--- config.mk ---
export PLATFORM = asap7
export DESIGN_NAME = mem_stage_lsu_flat
export DESIGN_NICKNAME = d
export VERILOG_FILES = /design/src/rtl/mem_stage_lsu_if.sv /design/src/rtl/mem_stage_lsu.sv /design/src/flat_wrapper.sv
export SDC_FILE = /design/constraint.sdc
export NUM_CORES = 1
export LEC_CHECK = 0
export BUFFER_PORTS_ARGS = -buffer_cell BUFx2_ASAP7_75t_R
export CAP_MARGIN = 20
export CORE_MARGIN = 0.75
export CORE_UTILIZATION = 45
export CORNER = WC
export CTS_BUF_LIST = BUFx8_ASAP7_75t_R
export CTS_CLUSTER_DIAMETER = 30
export DETAILED_ROUTE_END_ITERATION = 8
export PLACE_DENSITY = 0.83
export SETUP_SLACK_MARGIN = 2.0
export SLEW_MARGIN = 0
export SYNTH_ARGS = -nofsm -noshare
export SYNTH_HDL_FRONTEND = slang
export SYNTH_SLANG_ARGS = --single-unit
--- constraint.sdc ---
# times in ps, capacitances in fF
create_clock -name clk -period 480 [get_ports clk]
set_input_delay 24 -clock clk [delete_from_list [all_inputs] [get_ports clk]]
set_output_delay 24 -clock clk [all_outputs]
set_load 3 [all_outputs]
--- src/rtl/mem_stage_lsu_if.sv ---
// Execute/writeback handshake plus D-cache core bus bundle for mem_stage_lsu.
// master = the memory stage, slave = the surrounding pipeline and cache.
interface mem_stage_lsu_if #(
  parameter int ADDR_W = 64,
  parameter int DATA_W = 64,
  parameter int TAG_W  = 13
);
  logic                in_valid, in_ready, in_is_load, in_is_store, in_sign;
  logic [ADDR_W-1:0]   in_addr;
  logic [63:0]         in_store_data;
  logic [1:0]          in_size;
  logic [TAG_W-1:0]    in_tag;
  logic                out_valid, out_ready, out_fault, stall_out;
  logic [63:0]         out_load_data;
  logic                req_cyc, req_we, req_ack;
  logic [ADDR_W-1:0]   req_addr;
  logic [DATA_W-1:0]   req_data;
  logic [DATA_W/8-1:0] req_be;
  logic [TAG_W-1:0]    req_tag;
  logic                resp_cyc, resp_ack;
  logic [DATA_W-1:0]   resp_data;

  modport master (
    input  in_valid, in_is_load, in_is_store, in_addr, in_store_data, in_size, in_sign, in_tag,
           out_ready, req_ack, resp_cyc, resp_data,
    output in_ready, out_valid, out_load_data, out_fault, stall_out,
           req_cyc, req_we, req_addr, req_data, req_be, req_tag, resp_ack
  );
  modport slave (
    output in_valid, in_is_load, in_is_store, in_addr, in_store_data, in_size, in_sign, in_tag,
           out_ready, req_ack, resp_cyc, resp_data,
    input  in_ready, out_valid, out_load_data, out_fault, stall_out,
           req_cyc, req_we, req_addr, req_data, req_be, req_tag, resp_ack
  );
endinterface

--- src/rtl/mem_stage_lsu.sv ---
// Load/store memory stage: sub-word loads/stores, misalignment faults, writeback back-pressure.
// Optional bus watchdog enabled by defining MEM_STAGE_TIMEOUT_EN.
module mem_stage_lsu #(
  parameter int ADDR_W         = 64,
  parameter int DATA_W         = 64,
  parameter int TAG_W          = 13,
  parameter int TIMEOUT_CYCLES = 255
)(
  input  logic            clk,
  input  logic            reset,
  mem_stage_lsu_if.master bus
);
  localparam int BE_W  = DATA_W / 8;
  localparam int OFF_W = $clog2(BE_W);
  localparam logic [1:0] IDLE = 2'd0, REQ = 2'd1, RESP = 2'd2, HOLD = 2'd3;

  logic [1:0]        state_q, state_d;
  logic              req_we_q, req_we_d;
  logic [ADDR_W-1:0] req_addr_q, req_addr_d;
  logic [DATA_W-1:0] req_data_q, req_data_d;
  logic [BE_W-1:0]   req_be_q, req_be_d;
  logic [TAG_W-1:0]  req_tag_q, req_tag_d;
  logic [OFF_W-1:0]  off_q, off_d;
  logic [1:0]        size_q, size_d;
  logic              sign_q, sign_d, is_load_q, is_load_d;
  logic [63:0]       load_data_q, load_data_d;
  logic              fault_q, fault_d, resp_ack_q, resp_ack_d;
  logic [7:0]        lane_mask;
  logic [2:0]        sz_mask;
  logic              misal, tmo_hit;

  function automatic logic [63:0] extract(input logic [DATA_W-1:0] d, input logic [OFF_W-1:0] off,
                                          input logic [1:0] sz, input logic sgn);
    logic [DATA_W-1:0] sh;
    sh = d >> {off, 3'b000};
    case (sz)
      2'd0:    return {{56{sgn & sh[7]}},  sh[7:0]};
      2'd1:    return {{48{sgn & sh[15]}}, sh[15:0]};
      2'd2:    return {{32{sgn & sh[31]}}, sh[31:0]};
      default: return sh[63:0];
    endcase
  endfunction

`ifdef MEM_STAGE_TIMEOUT_EN
  localparam int CNT_W = ($clog2(TIMEOUT_CYCLES + 1) > 8) ? $clog2(TIMEOUT_CYCLES + 1) : 8;
  logic [CNT_W-1:0] tmo_q, tmo_d;
  logic             busy;

  // Counter sits at zero outside REQ/RESP, so entering REQ always starts from zero.
  always_comb begin
    busy    = (state_q == REQ) || (state_q == RESP);
    tmo_d   = busy ? tmo_q + 1'b1 : '0;
    tmo_hit = busy && (tmo_q == CNT_W'(TIMEOUT_CYCLES - 1));
  end

  always_ff @(posedge clk or negedge reset) begin
    if (!reset) tmo_q <= '0;
    else        tmo_q <= tmo_d;
  end
`else
  assign tmo_hit = 1'b0;
`endif

  always_comb begin
    case (bus.in_size)
      2'd0:    begin lane_mask = 8'h01; sz_mask = 3'd0; end
      2'd1:    begin lane_mask = 8'h03; sz_mask = 3'd1; end
      2'd2:    begin lane_mask = 8'h0F; sz_mask = 3'd3; end
      default: begin lane_mask = 8'hFF; sz_mask = 3'd7; end
    endcase
    misal = |(bus.in_addr[2:0] & sz_mask);
  end

  always_comb begin
    state_d     = state_q;
    req_we_d    = req_we_q;
    req_addr_d  = req_addr_q;
    req_data_d  = req_data_q;
    req_be_d    = req_be_q;
    req_tag_d   = req_tag_q;
    off_d       = off_q;
    size_d      = size_q;
    sign_d      = sign_q;
    is_load_d   = is_load_q;
    load_data_d = load_data_q;
    fault_d     = fault_q;
    resp_ack_d  = 1'b0;
    case (state_q)
      IDLE: begin
        resp_ack_d = bus.resp_cyc;  // stray response: ack and drop
        if (bus.in_valid) begin
          // load+store together is illegal; the load wins
          is_load_d   = bus.in_is_load;
          req_we_d    = bus.in_is_store & ~bus.in_is_load;
          off_d       = bus.in_addr[OFF_W-1:0];
          size_d      = bus.in_size;
          sign_d      = bus.in_sign;
          req_tag_d   = bus.in_tag;
          req_addr_d  = bus.in_addr & ~ADDR_W'(BE_W - 1);
          req_data_d  = DATA_W'(bus.in_store_data) << {bus.in_addr[OFF_W-1:0], 3'b000};
          req_be_d    = BE_W'(lane_mask) << bus.in_addr[OFF_W-1:0];
          load_data_d = '0;
          fault_d     = 1'b0;
          if (!(bus.in_is_load || bus.in_is_store)) state_d = HOLD;
          else if (misal) begin fault_d = 1'b1; state_d = HOLD; end
          else state_d = REQ;
        end
      end
      REQ: begin
        if (bus.req_ack) begin
          if (bus.resp_cyc) begin
            load_data_d = is_load_q ? extract(bus.resp_data, off_q, size_q, sign_q) : '0;
            resp_ack_d  = 1'b1;
            state_d     = HOLD;
          end else state_d = RESP;
        end else if (tmo_hit) begin
          fault_d = 1'b1; load_data_d = '0; state_d = HOLD;
        end
      end
      RESP: begin
        if (bus.resp_cyc) begin
          load_data_d = is_load_q ? extract(bus.resp_data, off_q, size_q, sign_q) : '0;
          resp_ack_d  = 1'b1;
          state_d     = HOLD;
        end else if (tmo_hit) begin
          fault_d = 1'b1; load_data_d = '0; state_d = HOLD;
        end
      end
      default: begin
        resp_ack_d = bus.resp_cyc;
        if (bus.out_ready) begin
          state_d = IDLE; load_data_d = '0; fault_d = 1'b0;
        end
      end
    endcase
  end

  always_ff @(posedge clk or negedge reset) begin
    if (!reset) begin
      state_q <= IDLE;  req_we_q <= 1'b0;  req_addr_q <= '0;  req_data_q <= '0;
      req_be_q <= '0;   req_tag_q <= '0;   off_q <= '0;       size_q <= '0;
      sign_q <= 1'b0;   is_load_q <= 1'b0; load_data_q <= '0; fault_q <= 1'b0;
      resp_ack_q <= 1'b0;
    end else begin
      state_q <= state_d;  req_we_q <= req_we_d;   req_addr_q <= req_addr_d;   req_data_q <= req_data_d;
      req_be_q <= req_be_d; req_tag_q <= req_tag_d; off_q <= off_d;             size_q <= size_d;
      sign_q <= sign_d;    is_load_q <= is_load_d; load_data_q <= load_data_d; fault_q <= fault_d;
      resp_ack_q <= resp_ack_d;
    end
  end

  assign bus.in_ready      = (state_q == IDLE);
  assign bus.stall_out     = bus.in_valid & (state_q != IDLE);
  assign bus.out_valid     = (state_q == HOLD);
  assign bus.out_load_data = load_data_q;
  assign bus.out_fault     = fault_q;
  assign bus.req_cyc       = (state_q == REQ);
  assign bus.req_we        = req_we_q;
  assign bus.req_addr      = req_addr_q;
  assign bus.req_data      = req_data_q;
  assign bus.req_be        = req_be_q;
  assign bus.req_tag       = req_tag_q;
  assign bus.resp_ack      = resp_ack_q;

  a_no_ld_st: assert property (@(posedge clk) disable iff (!reset)
    (bus.in_valid && bus.in_ready) |-> !(bus.in_is_load && bus.in_is_store));
endmodule

--- src/flat_wrapper.sv ---
// flat-port wrapper written by rule: the top's interface ports become plain ports
module mem_stage_lsu_flat 
#(
  parameter int ADDR_W         = 64,
  parameter int DATA_W         = 64,
  parameter int TAG_W          = 13,
  parameter int TIMEOUT_CYCLES = 255
)
  (clk, reset, bus_in_valid, bus_in_is_load, bus_in_is_store, bus_in_addr, bus_in_store_data, bus_in_size, bus_in_sign, bus_in_tag, bus_out_ready, bus_req_ack, bus_resp_cyc, bus_resp_data, bus_in_ready, bus_out_valid, bus_out_load_data, bus_out_fault, bus_stall_out, bus_req_cyc, bus_req_we, bus_req_addr, bus_req_data, bus_req_be, bus_req_tag, bus_resp_ack);
  mem_stage_lsu_if #(.ADDR_W(ADDR_W), .DATA_W(DATA_W), .TAG_W(TAG_W)) bus_i ();
  input  logic clk;
  input  logic reset;
  input wire logic [$bits(bus_i.in_valid)-1:0] bus_in_valid;
  input wire logic [$bits(bus_i.in_is_load)-1:0] bus_in_is_load;
  input wire logic [$bits(bus_i.in_is_store)-1:0] bus_in_is_store;
  input wire logic [$bits(bus_i.in_addr)-1:0] bus_in_addr;
  input wire logic [$bits(bus_i.in_store_data)-1:0] bus_in_store_data;
  input wire logic [$bits(bus_i.in_size)-1:0] bus_in_size;
  input wire logic [$bits(bus_i.in_sign)-1:0] bus_in_sign;
  input wire logic [$bits(bus_i.in_tag)-1:0] bus_in_tag;
  input wire logic [$bits(bus_i.out_ready)-1:0] bus_out_ready;
  input wire logic [$bits(bus_i.req_ack)-1:0] bus_req_ack;
  input wire logic [$bits(bus_i.resp_cyc)-1:0] bus_resp_cyc;
  input wire logic [$bits(bus_i.resp_data)-1:0] bus_resp_data;
  output wire logic [$bits(bus_i.in_ready)-1:0] bus_in_ready;
  output wire logic [$bits(bus_i.out_valid)-1:0] bus_out_valid;
  output wire logic [$bits(bus_i.out_load_data)-1:0] bus_out_load_data;
  output wire logic [$bits(bus_i.out_fault)-1:0] bus_out_fault;
  output wire logic [$bits(bus_i.stall_out)-1:0] bus_stall_out;
  output wire logic [$bits(bus_i.req_cyc)-1:0] bus_req_cyc;
  output wire logic [$bits(bus_i.req_we)-1:0] bus_req_we;
  output wire logic [$bits(bus_i.req_addr)-1:0] bus_req_addr;
  output wire logic [$bits(bus_i.req_data)-1:0] bus_req_data;
  output wire logic [$bits(bus_i.req_be)-1:0] bus_req_be;
  output wire logic [$bits(bus_i.req_tag)-1:0] bus_req_tag;
  output wire logic [$bits(bus_i.resp_ack)-1:0] bus_resp_ack;
  assign bus_i.in_valid = bus_in_valid;
  assign bus_i.in_is_load = bus_in_is_load;
  assign bus_i.in_is_store = bus_in_is_store;
  assign bus_i.in_addr = bus_in_addr;
  assign bus_i.in_store_data = bus_in_store_data;
  assign bus_i.in_size = bus_in_size;
  assign bus_i.in_sign = bus_in_sign;
  assign bus_i.in_tag = bus_in_tag;
  assign bus_i.out_ready = bus_out_ready;
  assign bus_i.req_ack = bus_req_ack;
  assign bus_i.resp_cyc = bus_resp_cyc;
  assign bus_i.resp_data = bus_resp_data;
  assign bus_in_ready = bus_i.in_ready;
  assign bus_out_valid = bus_i.out_valid;
  assign bus_out_load_data = bus_i.out_load_data;
  assign bus_out_fault = bus_i.out_fault;
  assign bus_stall_out = bus_i.stall_out;
  assign bus_req_cyc = bus_i.req_cyc;
  assign bus_req_we = bus_i.req_we;
  assign bus_req_addr = bus_i.req_addr;
  assign bus_req_data = bus_i.req_data;
  assign bus_req_be = bus_i.req_be;
  assign bus_req_tag = bus_i.req_tag;
  assign bus_resp_ack = bus_i.resp_ack;
  mem_stage_lsu #(.ADDR_W(ADDR_W), .DATA_W(DATA_W), .TAG_W(TAG_W), .TIMEOUT_CYCLES(TIMEOUT_CYCLES)) u_core (.clk(clk), .reset(reset), .bus(bus_i));
endmodule
==> summary.md, run 1 <==
| Metric | Value |
|---|---|
| Result of the run | `finished clean` |
| Number of library cell types mapped by synthesis | `33` |
| Number of instances in the synthesized netlist | `1,589` |
| Clock H-tree levels | `1` |
| #FFs+latches synth | `between 200 and 250` |
| Worst hold path class | `in2reg` |
| Post-placement cell area | `approximately 250 um2` |
| Async set-or-reset flop fraction in the synthesized netlist | `100%` |
| Iteration-0 DRC count of the detailed router | `between 500 and 600` |
| Post-route antenna net violation count | `0` |
| Global routing usage summed across all routing layers | `between 10 and 15%` |
| Critical path endpoint category | `flop` |
| Diode insertion count for antenna repair | `0` |
| Maximum VDD drop | `3.90 mV` |
| Transition time at the pin with the least slew margin | `approximately 220 ps` |
| Max-slew headroom at the worst pin | `between 30% and 40%` |
| Pre-antenna DRT Iters | `6` |
| Port buffer count | `between 400 and 500` |
| Overall overflow remaining after global route | `0` |
| Hold violation count in the final report | `0` |
| Sequential fraction of the synthesis area | `between 40 and 50%` |
| Post-detailed-route via-to-cell ratio | `~7.3` |
| Standard cell core area | `448 um2` |
| Post-placement cell count | `about 2,300` |
| Via count of the routed design | `19,100` |
| Final Wtd Congestion | `slightly above 0.6` |
| Critical Setup Path Class | `reg2reg` |
| First-pass GRT wire length | `9530 um` |
| M4 wire length | `930 um` |
| Top-Level Pins | `about 440` |
| Most common cell in the synthesized netlist | `INVx1_ASAP7_75t_R` |
| Initial Util | `a little under half` |
| Launching instance or port of the critical path | `u_core.off_q[1]$_DFFE_PN0P_` |
| Clock slew at reported path FFs | `22 ps` |
| Hold path start | `bus_in_store_data[19]` |
| Finished Layout Cells | `between 2,000 and 3,000` |
| WHS | `5.18 ps` |
| Wire length the detailed router placed on M2 | `between 1500 and 2000 um` |
| Row cnt | `78` |
| CTS buffer count | `29` |
| Static Leakage | `roughly 3000 nW` |
| Vias in the first global route | `approximately 18,000` |
| Detailed placer's ending HPWL | `4520 um` |
| Kind of launch point of the worst setup path | `flop` |
| Slack of the critical path | `around 7.0 ps` |
| Area growth, synth to finish | `33.1%` |
| Final #Nets | `about 2,700` |
| Most area-hungry cell type in the Yosys netlist | `DFFASRHQNx1_ASAP7_75t_R` |
| Internal reg-to-reg setup slack | `between 6 and 7 ps` |
| Post-layout minimum cycle time | `473 ps` |
| Power density over the cells | `9610 nW/um2` |
| Post-detailed-route DRC marker count | `0` |
| Wire per inst | `between 2 and 2.5 um` |
| Final Skew | `a little under 10 ps` |
| Arrival @ worst endpoint | `583 ps` |
| Endpoints failing setup | `0` |
| Die Outline Area | `520 um2` |
| Post-synth top area share | `roughly two fifths` |
| Fin area | `272 um2` |
| Clock root cell | `BUFx8_ASAP7_75t_R` |
| Maximum buffer depth of the clock tree | `3` |
| Average footprint of a synthesized cell | `about 0.13 um2` |
| Yosys warning total | `1` |
| Insertion delay to the later sink of the worst-skew pair | `123 ps` |
| Die boundary height | `22.8 um` |
| Filler Cell Count | `2,057` |
| Maximum Capacitance Violations | `0` |
| Required time of the critical path | `590 ps` |
| Launching point of the worst reg2reg path | `u_core.off_q[1]$_DFFE_PN0P_` |
| Peak clock frequency supported by timing | `approximately 2.1 GHz` |
| Routed wire length | `roughly 6400 um` |
| Clock sinks | `approximately 220` |
| Leading cell types by count after synthesis | `INVx1_ASAP7_75t_R (273), DFFASRHQNx1_ASAP7_75t_R (222), AO21x1_ASAP7_75t_R (212), AND2x2_ASAP7_75t_R (186), BUFx2_ASAP7_75t_R (128)` |
| Leading post-synthesis cells by cell area | `DFFASRHQNx1_ASAP7_75t_R (41%), AO21x1_ASAP7_75t_R (9.1%), AND2x2_ASAP7_75t_R (8.0%)` |
| Synth Flop Type | `DFFASRHQNx1_ASAP7_75t_R` |
| Worst-path fanout max | `10` |
| Final Slew Violations | `0` |
| Maximum number of pins on one net before global-route repair | `87` |
| Amount of wire on M3 after detailed routing | `3230 um` |
| Final cycle utilization of the critical path | `about 100%` |
| Netlist area before placement | `204 um2` |
| Fraction of layout instances using a drive strength above 1 | `46.8%` |
| Chip Width | `between 20 and 25 um` |
| RSZ-0062 raised after global routing | `yes` |
| Worst slack at placement | `-4.25 ps` |
| Clock tree from TritonCTS | `done` |
==> metrics by stage <==
step           TNS [ps]  power [mW]  utilization, %
4_1_cts               0        2.58            60.4
3_3_place_gp          0        2.16            54.9
2_1_floorplan         0        1.81               -
3_5_place_dp      -12.2        2.18            54.9
5_1_grt               0        2.69            60.7
6_report              0        2.61            60.7
==> cells by family (layout without fill, tap and decap cells) <==
kind of cell / count (synthesis) / in the layout / share of synthesized area, %
AND/OR/NAND/NOR: 393 / 393 / 17.2
AO/OA/AOI/OAI: 558 / 558 / 30.5
buffers and inverters: 413 / 1067 / 11.0
other: 2 / 225 / 0.0428
flip-flops: 222 / 222 / 41.2
XOR/XNOR: 1 / 1 / 0.0785
==> area by class of cell <==
class	count	area (um2)	share of cell area [%]
tap	156	4.55	1.67
multi-input combinational	952	97.7	35.9
sequential	222	84.2	30.9
timing repair buffer	743	56.4	20.7
tie	225	9.84	3.62
inverter	274	12.1	4.43
clock inverter	13	0.744	0.273
clock buffer	37	6.47	2.38
==> layout by cell type, fill, tap and decap left out, drive strengths merged <==
master and count:
OAI22 51, NOR2 17, AND3 8, AND4 32
OR2 26, OA21 31, OR3 30, AOI22 9
XNOR2 1, NOR3 2, OAI21 23, AO21 212
AOI21 44, DFFASRHQN 222, TIEHI 222, AND2 186
BUF 780, TIELO 3, NAND2 92, AO32 34
OA211 95, AO22 26, AO211 8, AO221 16
INV 287, OA22 9
==> layer usage <==
metal | vias to the layer above | part of all wire [%] | track usage (%)
M7 | - | 0.016 | 0
M6 | 2 | 0 | 0
M5 | 2 | 5.3 | 4.81
M4 | 362 | 15 | 4.32
M3 | 1848 | 51 | 29.8
M2 | 10000 | 29 | 29.8
M1 | 6820 | - | -
==> critical path, cell delays in order, from the launching register on <==
cell and delay [ps]:
DFFASRHQNx1_ASAP7_75t_R 129, AND2x2_ASAP7_75t_R 54, AO21x1_ASAP7_75t_R 47, AO22x2_ASAP7_75t_R 49, OAI21x1_ASAP7_75t_R 47, BUFx3_ASAP7_75t_R 57, AND4x1_ASAP7_75t_R 58, OAI22x1_ASAP7_75t_R 20
==> repair_timing <==
action | 4_1_cts | 5_1_grt
gates cloned | 0 | 1
setup buffers | 1 | 1
endpoints found under the hold margin | 198 | 9
setup endpoints to repair | 35 | 149
hold buffers | 237 | 9
==> sequential cells by signal (all words and copies together), names as in the netlist <==
register and flops:
u_core.size_q 2, u_core.sign_q 1, u_core.bus.resp_ack 1, u_core.bus.req_data 64
u_core.off_q 3, u_core.bus.req_tag 13, u_core.is_load_q 1, u_core.bus.out_load_data 64
u_core.bus.req_we 1, u_core.bus.req_be 8, u_core.bus.out_fault 1, u_core.state_q 2
u_core.bus.req_addr 61
==> report_power, final <==
group	switching (mW)	leakage, nW	total (mW)	internal [mW]
registers	0.0984	479	0.750	0.651
logic	0.841	2350	1.49	0.649
clock network	0.160	131	0.369	0.209
total	1.10	2960	2.61	1.51
==> path summary, 6_finish.rpt <==
path                                                                 end  cells past startpoint
worst max-delay path            u_core.bus.out_load_data[52]$_DFFE_PN0P_                      7
worst min-delay path                 u_core.bus.req_data[19]$_DFFE_PN0P_                      5
worst max register to register  u_core.bus.out_load_data[52]$_DFFE_PN0P_                      7
worst min register to register       u_core.bus.req_data[27]$_DFFE_PN0P_                      1
max in group asynchronous            u_core.bus.req_data[55]$_DFFE_PN0P_                      5
min in group asynchronous        u_core.bus.out_load_data[1]$_DFFE_PN0P_                      5
Power figures use the tool's default switching activity.
==> run 2, diff against run 1 <==
- PLACE_DENSITY: 0.83 -> not set
- PLACE_DENSITY_LB_ADDON: not set -> 0.12
==> summary.md, run 2 (synthesis gave the netlist of run 1 again) <==
| Metric | Value |
|---|---|
| Result of the run | `finished clean` |
| Launching point of the worst reg2reg path | `u_core.off_q[0]$_DFFE_PN0P_` |
| CP peak stage delay | `115 ps (-14 ps)` |
| Chain of cells forming the critical path | `BUFx6f, AND3x1, OAI21x1, AO221x1, OR3x1, BUFx6f, AND4x1, OAI22x1` |
| Final Skew | `8.33 ps (-1.58 ps)` |
| Power density over the cells | `9530 nW/um2 (-0.77%)` |
| Port buffer count | `432 (unchanged)` |
| Final Slew Violations | `0 (unchanged)` |
| Die boundary height | `22.8 um (unchanged)` |
| Diode insertion count for antenna repair | `0 (unchanged)` |
| Post-placement cell count | `2,339 (+0.69%)` |
| Maximum VDD drop | `4.88 mV (+25%)` |
| Crit Reg-Reg Endpoint | `u_core.bus.out_load_data[32]$_DFFE_PN0P_` |
| Global routing usage summed across all routing layers | `13.8% (-0.28 points)` |
| Post-layout minimum cycle time | `475 ps (+1.67 ps)` |
| Maximum buffer depth of the clock tree | `3 (unchanged)` |
| Most frequent CP cell | `BUFx6f_ASAP7_75t_R` |
| Clock sinks | `222 (unchanged)` |
| Area growth, synth to finish | `34.4%` |
| Transition time at the pin with the least slew margin | `220 ps (-0.149 ps)` |
| Worst hold path class | `in2reg` |
| Insertion delay to the later sink of the worst-skew pair | `124 ps (about the same)` |
| Clock root cell | `BUFx8_ASAP7_75t_R` |
| Amount of wire on M3 after detailed routing | `3150 um (-2.3%)` |
| Storage cell area | `84.2 um2 (unchanged)` |
| Final #Nets | `2,691 (+1.1%)` |
| Final Wtd Congestion | `0.597 (-1.2%)` |
| RSZ-0062 raised after global routing | `yes` |
| Arrival @ worst endpoint | `558 ps (-25 ps)` |
| Standard cell core area | `448 um2 (unchanged)` |
| Clock H-tree levels | `1 (unchanged)` |
| Pre-antenna DRT Iters | `4 (-2)` |
| Internal reg-to-reg setup slack | `5 ps (-2 ps)` |
| Worst hold endpoint | `u_core.bus.req_addr[63]$_DFFE_PN0P_` |
| CTS buffer count | `29 (unchanged)` |
| Overall overflow remaining after global route | `0 (unchanged)` |
| Die Outline Area | `520 um2 (unchanged)` |
| Hold path start | `bus_in_valid` |
| Post-detailed-route via-to-cell ratio | `7.06 (-2.8%)` |
| Post-detailed-route DRC marker count | `0 (unchanged)` |
| Family of cells with the greatest summed delay on the critical path | `simple AND/OR/NAND/NOR gates` |
| Critical path endpoint category | `flop` |
| Worst-path fanout max | `24 (+14)` |
| Top-Level Pins | `436 (unchanged)` |
| Commonest non-fill, non-tap cell in the layout | `BUFx2_ASAP7_75t_R` |
| Commonest cells after routing, fill and taps aside | `BUFx2_ASAP7_75t_R (723), INVx1_ASAP7_75t_R (277), DFFASRHQNx1_ASAP7_75t_R (222), TIEHIx1_ASAP7_75t_R (222), AO21x1_ASAP7_75t_R (212)` |
| Endpoints failing setup | `0 (unchanged)` |
| Cell depth of the worst flop-to-flop path | `8 (+1)` |
| Finished Layout Cells | `2,650 (+1.1%)` |
| Slowest stage cell, crit path | `DFFASRHQNx1_ASAP7_75t_R` |
| Static Leakage | `3020 nW (+2.1%)` |
| M4 wire length | `652 um (-30%)` |
| WHS | `4.01 ps (-1.17 ps)` |
| Vias in the first global route | `17,000 (-3.1%)` |
| Hold depth | `4 (-1)` |
| Critical Setup Path Class | `reg2reg` |
| Final cycle utilization of the critical path | `98.9% (+0.35 points)` |
| Hold violation count in the final report | `0 (unchanged)` |
| First-pass GRT wire length | `9280 um (-2.6%)` |
| Row cnt | `78 (unchanged)` |
| Clock tree from TritonCTS | `done` |
| Wire per inst | `2.32 um (-4.5%)` |
| Chip Width | `22.8 um (unchanged)` |
| Required time of the critical path | `563 ps (-27 ps)` |
| Iteration-0 DRC count of the detailed router | `494 (-5.9%)` |
| Sum Neg Setup Slack | `0 ps (unchanged)` |
| Initial Util | `45.6% (unchanged)` |
| Buffers plus inverters on the worst setup path | `2 (+1)` |
| Via count of the routed design | `18,700 (-1.8%)` |
| Clock slew at reported path FFs | `22 ps (about the same)` |
| Peak clock frequency supported by timing | `2.11 GHz (-0.35%)` |
| Maximum number of pins on one net before global-route repair | `87 (unchanged)` |
| Post-route antenna net violation count | `0 (unchanged)` |
| Fraction of layout instances using a drive strength above 1 | `47.5% (+0.64 points)` |
| Combined area of the multi-input logic cells | `97.6 um2 (about the same)` |
| Wire length the detailed router placed on M2 | `2070 um (+11%)` |
| Top routing layer used | `M5` |
| Kind of launch point of the worst setup path | `flop` |
| Filler Cell Count | `2,427 (+18%)` |
| Routed wire length | `6140 um (-3.5%)` |
| Detailed placer's ending HPWL | `4550 um (+0.69%)` |
| Maximum Capacitance Violations | `0 (unchanged)` |
| Max-slew headroom at the worst pin | `31.2% (+0.047 points)` |
[run 2: cell count changes in the layout (fill, tap and decap cells not counted), sizes merged]
cell / before / now
BUF: 780 / 808
[run 2: routing by layer]
layer  vias up  GRT usage (%)
M5           0           3.68
M2       10100           30.7
M7           -              0
M6           0              0
M1        6876              -
M4         316           3.01
M3        1439           29.6
[run 2: layout make-up]
cell class                      instances  share of cell area (%)
Clock buffer                           37                    2.36
Timing Repair Buffer                  771                    21.6
Multi-Input combinational cell        952                    35.5
Sequential cell                       222                    30.6
Tie cell                              225                    3.58
Tap cell                              156                    1.66
Inverter                              274                    4.40
Clock inverter                         13                   0.265
[run 2: how the worst max path moves through the flow]
stage / end / start / slack [ps] / cells after the start
final: u_core.bus.out_load_data[32]$_DFFE_PN0P_ / u_core.off_q[0]$_DFFE_PN0P_ / 5 / 8
after global routing: u_core.bus.out_load_data[35]$_DFFE_PN0P_ / u_core.off_q[0]$_DFFE_PN0P_ / -4 / 8
after CTS: u_core.bus.out_load_data[32]$_DFFE_PN0P_ / u_core.off_q[0]$_DFFE_PN0P_ / 8 / 8
after detailed placement: u_core.bus.req_data[34]$_DFFE_PN0P_ / u_core.state_q[0]$_DFFE_PN0P_ / -3 / 5
after global placement: u_core.bus.req_data[33]$_DFFE_PN0P_ / u_core.state_q[0]$_DFFE_PN0P_ / 8 / 5
after floorplan: u_core.bus.out_load_data[10]$_DFFE_PN0P_ / u_core.state_q[0]$_DFFE_PN0P_ / 11 / 7
[run 2: timing repair]
action | 4_1_cts | 5_1_grt
hold buffers | 246 | 4
endpoints found under the hold margin | 204 | 4
setup endpoints to repair | 20 | 45
pin swaps | 0 | 7
setup buffers | 2 | 7
cloned | 0 | 2
[run 2: where the power goes]
part	leakage [nW]	switching [mW]	internal [mW]
registers	479	0.0937	0.652
clock network	131	0.158	0.208
logic	2410	0.829	0.674
total	3020	1.08	1.53
[run 2: metrics by stage]
step	power [mW]	instance area [um2]	setup slack, ps	utilization (%)
floorplan	1.81	214	10.6	-
global placement	2.19	248	7.74	55.3
detailed placement	2.20	248	-2.97	55.3
CTS	2.60	273	7.71	61.0
global route	2.71	275	-3.60	61.3
finish	2.62	275	5.30	61.3
[run 2: worst register-to-register path, stage by stage (launching register included)]
cell and delay [ps]:
DFFASRHQNx1_ASAP7_75t_R 115, BUFx6f_ASAP7_75t_R 44, AND3x1_ASAP7_75t_R 39, OAI21x1_ASAP7_75t_R 17
AO221x1_ASAP7_75t_R 62, OR3x1_ASAP7_75t_R 55, BUFx6f_ASAP7_75t_R 42, AND4x1_ASAP7_75t_R 42
OAI22x1_ASAP7_75t_R 21
==> run 3, diff against run 2 <==
--- a/config.mk
+++ b/config.mk
@@ -7,3 +7,2 @@
 export LEC_CHECK = 0
-export BUFFER_PORTS_ARGS = -buffer_cell BUFx2_ASAP7_75t_R
 export CAP_MARGIN = 20
@@ -15,2 +14,3 @@
 export DETAILED_ROUTE_END_ITERATION = 8
+export DONT_BUFFER_PORTS = 1
 export PLACE_DENSITY_LB_ADDON = 0.12
==> constraint.sdc (replaced) <==
# times in ps, capacitances in fF
create_clock -name clk -period 480 [get_ports clk]
set_input_delay 0 -clock clk [delete_from_list [all_inputs] [get_ports clk]]
set_output_delay 0 -clock clk [all_outputs]
set_load 3 [all_outputs]
==> summary.md, run 3 (synthesis gave the netlist of run 1 again) <==
| Metric | Value |
|---|---|
| Clock slew at reported path FFs | `23 ps (about the same)` |
| Final Wtd Congestion | `0.602 (+0.87%)` |
| Initial Util | `45.6% (unchanged)` |
| Post-route antenna net violation count | `0 (unchanged)` |
| Final cycle utilization of the critical path | `99.7% (+0.77 points)` |
| Endpoints failing setup | `0 (unchanged)` |
| Chip Width | `22.8 um (unchanged)` |
| Detailed placer's ending HPWL | `4370 um (-4.0%)` |
| Pre-antenna DRT Iters | `5 (+1)` |
| Top-Level Pins | `436 (unchanged)` |
| Worst-path fanout max | `92 (+280%)` |
| Transition time at the pin with the least slew margin | `224 ps (+3.26 ps)` |
| First-pass GRT wire length | `9010 um (-2.9%)` |
| Row cnt | `78 (unchanged)` |
| Clock tree from TritonCTS | `done` |
| Area growth, synth to finish | `34.8%` |
| Port buffer count | `0 (-100%)` |
| Post-layout minimum cycle time | `478 ps (+3.69 ps)` |
| RSZ-0062 raised after global routing | `yes` |
| Worst hold path class | `in2reg` |
| Most frequent CP cell | `BUFx2_ASAP7_75t_R` |
| Buffers plus inverters on the worst setup path | `6 (+4)` |
| Final #Nets | `2,702 (+0.41%)` |
| Overall overflow remaining after global route | `0 (unchanged)` |
| Final Skew | `9.66 ps (+1.33 ps)` |
| CTS buffer count | `29 (unchanged)` |
| Family of cells with the greatest summed delay on the critical path | `buffers and inverters` |
| Hold violation count in the final report | `0 (unchanged)` |
| Static Leakage | `3030 nW (+0.33%)` |
| Post-placement cell area | `215 um2 (-13%)` |
| Result of the run | `finished clean` |
| Top routing layer used | `M5` |
| Kind of launch point of the worst setup path | `input port` |
| Global routing usage summed across all routing layers | `13.5% (-0.30 points)` |
| Pwr Total | `2.54 mW (-2.9%)` |
| Sum Neg Setup Slack | `0 ps (unchanged)` |
| Iteration-0 DRC count of the detailed router | `552 (+12%)` |
| Commonest non-fill, non-tap cell in the layout | `BUFx2_ASAP7_75t_R` |
| Fin area | `275 um2 (+0.30%)` |
| WHS | `2.61 ps (-1.40 ps)` |
| Critical Setup Path Class | `in2reg` |
| Maximum VDD drop | `5.21 mV (+6.8%)` |
| Filler Cell Count | `2,324 (-4.2%)` |
| Slowest stage cell, crit path | `INVx2_ASAP7_75t_R` |
| Chain of cells forming the critical path | `BUFx8, INVx2, NAND2x1, BUFx2, OA211x2, BUFx2, OR3x1, BUFx2, OA211x2, BUFx2, AOI21x1` |
| Post-placement cell count | `1,895 (-19%)` |
| Final Slew Violations | `0 (unchanged)` |
| Routed wire length | `6720 um (+9.5%)` |
| Diode insertion count for antenna repair | `0 (unchanged)` |
| Amount of wire on M3 after detailed routing | `3510 um (+11%)` |
| Clock root cell | `BUFx8_ASAP7_75t_R` |
| Required time of the critical path | `563 ps (about the same)` |
| Max-slew headroom at the worst pin | `30.1% (-1.0 points)` |
| Wire per inst | `2.52 um (+9.0%)` |
| Die boundary height | `22.8 um (unchanged)` |
| Finished Layout Cells | `2,662 (+0.45%)` |
| Vias in the first global route | `15,800 (-6.9%)` |
| Standard cell core area | `448 um2 (unchanged)` |
| Power density over the cells | `9230 nW/um2 (-3.2%)` |
| Wire length the detailed router placed on M2 | `2110 um (+1.6%)` |
| Maximum number of pins on one net before global-route repair | `195 (+120%)` |
| CP peak stage delay | `137 ps (+21 ps)` |
| Commonest cells after routing, fill and taps aside | `BUFx2_ASAP7_75t_R (740), INVx1_ASAP7_75t_R (281), DFFASRHQNx1_ASAP7_75t_R (222), TIEHIx1_ASAP7_75t_R (222), AO21x1_ASAP7_75t_R (212)` |
| Clock sinks | `222 (unchanged)` |
| Arrival @ worst endpoint | `561 ps (+3 ps)` |
| Peak clock frequency supported by timing | `2.09 GHz (-0.77%)` |
| Fraction of layout instances using a drive strength above 1 | `47.6% (+0.13 points)` |
| Critical path endpoint category | `flop` |
| Maximum Capacitance Violations | `0 (unchanged)` |
| Via count of the routed design | `19,300 (+3.1%)` |
| Clock H-tree levels | `1 (unchanged)` |
| Post-detailed-route via-to-cell ratio | `7.25 (+2.6%)` |
| Maximum buffer depth of the clock tree | `3 (unchanged)` |
| Post-detailed-route DRC marker count | `0 (unchanged)` |
| M4 wire length | `800 um (+23%)` |
| Insertion delay to the later sink of the worst-skew pair | `123 ps (about the same)` |
| Die Outline Area | `520 um2 (unchanged)` |
-- run 3: final timing paths --
path,start,endpoint,slack [ps],cells past startpoint
max in group asynchronous,reset,u_core.state_q[1]$_DFFE_PN0P_,295,8
min reg2reg,u_core.bus.out_load_data[50]$_DFFE_PN0P_,u_core.bus.out_load_data[50]$_DFFE_PN0P_,83,1
max,bus_in_addr[1],u_core.bus.req_data[63]$_DFFE_PN0P_,2,11
min,bus_resp_data[12],u_core.bus.out_load_data[4]$_DFFE_PN0P_,3,6
min in group asynchronous,reset,u_core.bus.out_load_data[63]$_DFFE_PN0P_,24,7
max reg2reg,u_core.off_q[0]$_DFFE_PN0P_,u_core.bus.out_load_data[38]$_DFFE_PN0P_,7,9
-- run 3: tightest hold or removal path, stage by stage --
cell and delay [ps]:
INVx1_ASAP7_75t_R 13, OA211x2_ASAP7_75t_R 40, BUFx2_ASAP7_75t_R 25, OR3x1_ASAP7_75t_R 24, OAI21x1_ASAP7_75t_R 13, AO22x1_ASAP7_75t_R 31
-- run 3: power breakdown --
part | leakage, nW | internal, mW | switching [mW] | total [mW]
combinational | 2430 | 0.613 | 0.826 | 1.44
sequential | 479 | 0.652 | 0.0957 | 0.748
clock | 122 | 0.193 | 0.160 | 0.353
-- run 3: layout make-up --
class | count | area [um2] | share of cell area [%]
Inverter | 274 | 12.1 | 4.38
Sequential cell | 222 | 84.2 | 30.5
Timing Repair Buffer | 782 | 60.3 | 21.9
Multi-Input combinational cell | 952 | 97.6 | 35.4
Tap cell | 156 | 4.55 | 1.65
Clock inverter | 17 | 0.919 | 0.333
Clock buffer | 34 | 5.95 | 2.16
Tie cell | 225 | 9.84 | 3.57
-- run 3: metrics by stage --
stage               worst slack [ps]  util, %
floorplan                       10.6        -
global placement                7.35     47.9
detailed placement              2.47     47.9
CTS                             4.59     55.9
global route                   -1.66     61.5
finish                          1.61     61.5
-- run 3: metal layers --
| metal | up-vias | global-route usage (%) |
|---|---|---|
| M6 | 0 | 0 |
| M5 | 0 | 4.07 |
| M4 | 332 | 4.62 |
| M1 | 6899 | - |
| M3 | 1707 | 28.9 |
| M2 | 10400 | 28.1 |
| M7 | - | 0 |
-- run 3: repair_timing --
action                                  4_1_cts  5_1_grt
setup buffers                                 1        1
hold buffers                                392      318
endpoints found under the setup margin       17       42
cloned                                        0        1
endpoints found under the hold margin       444      195
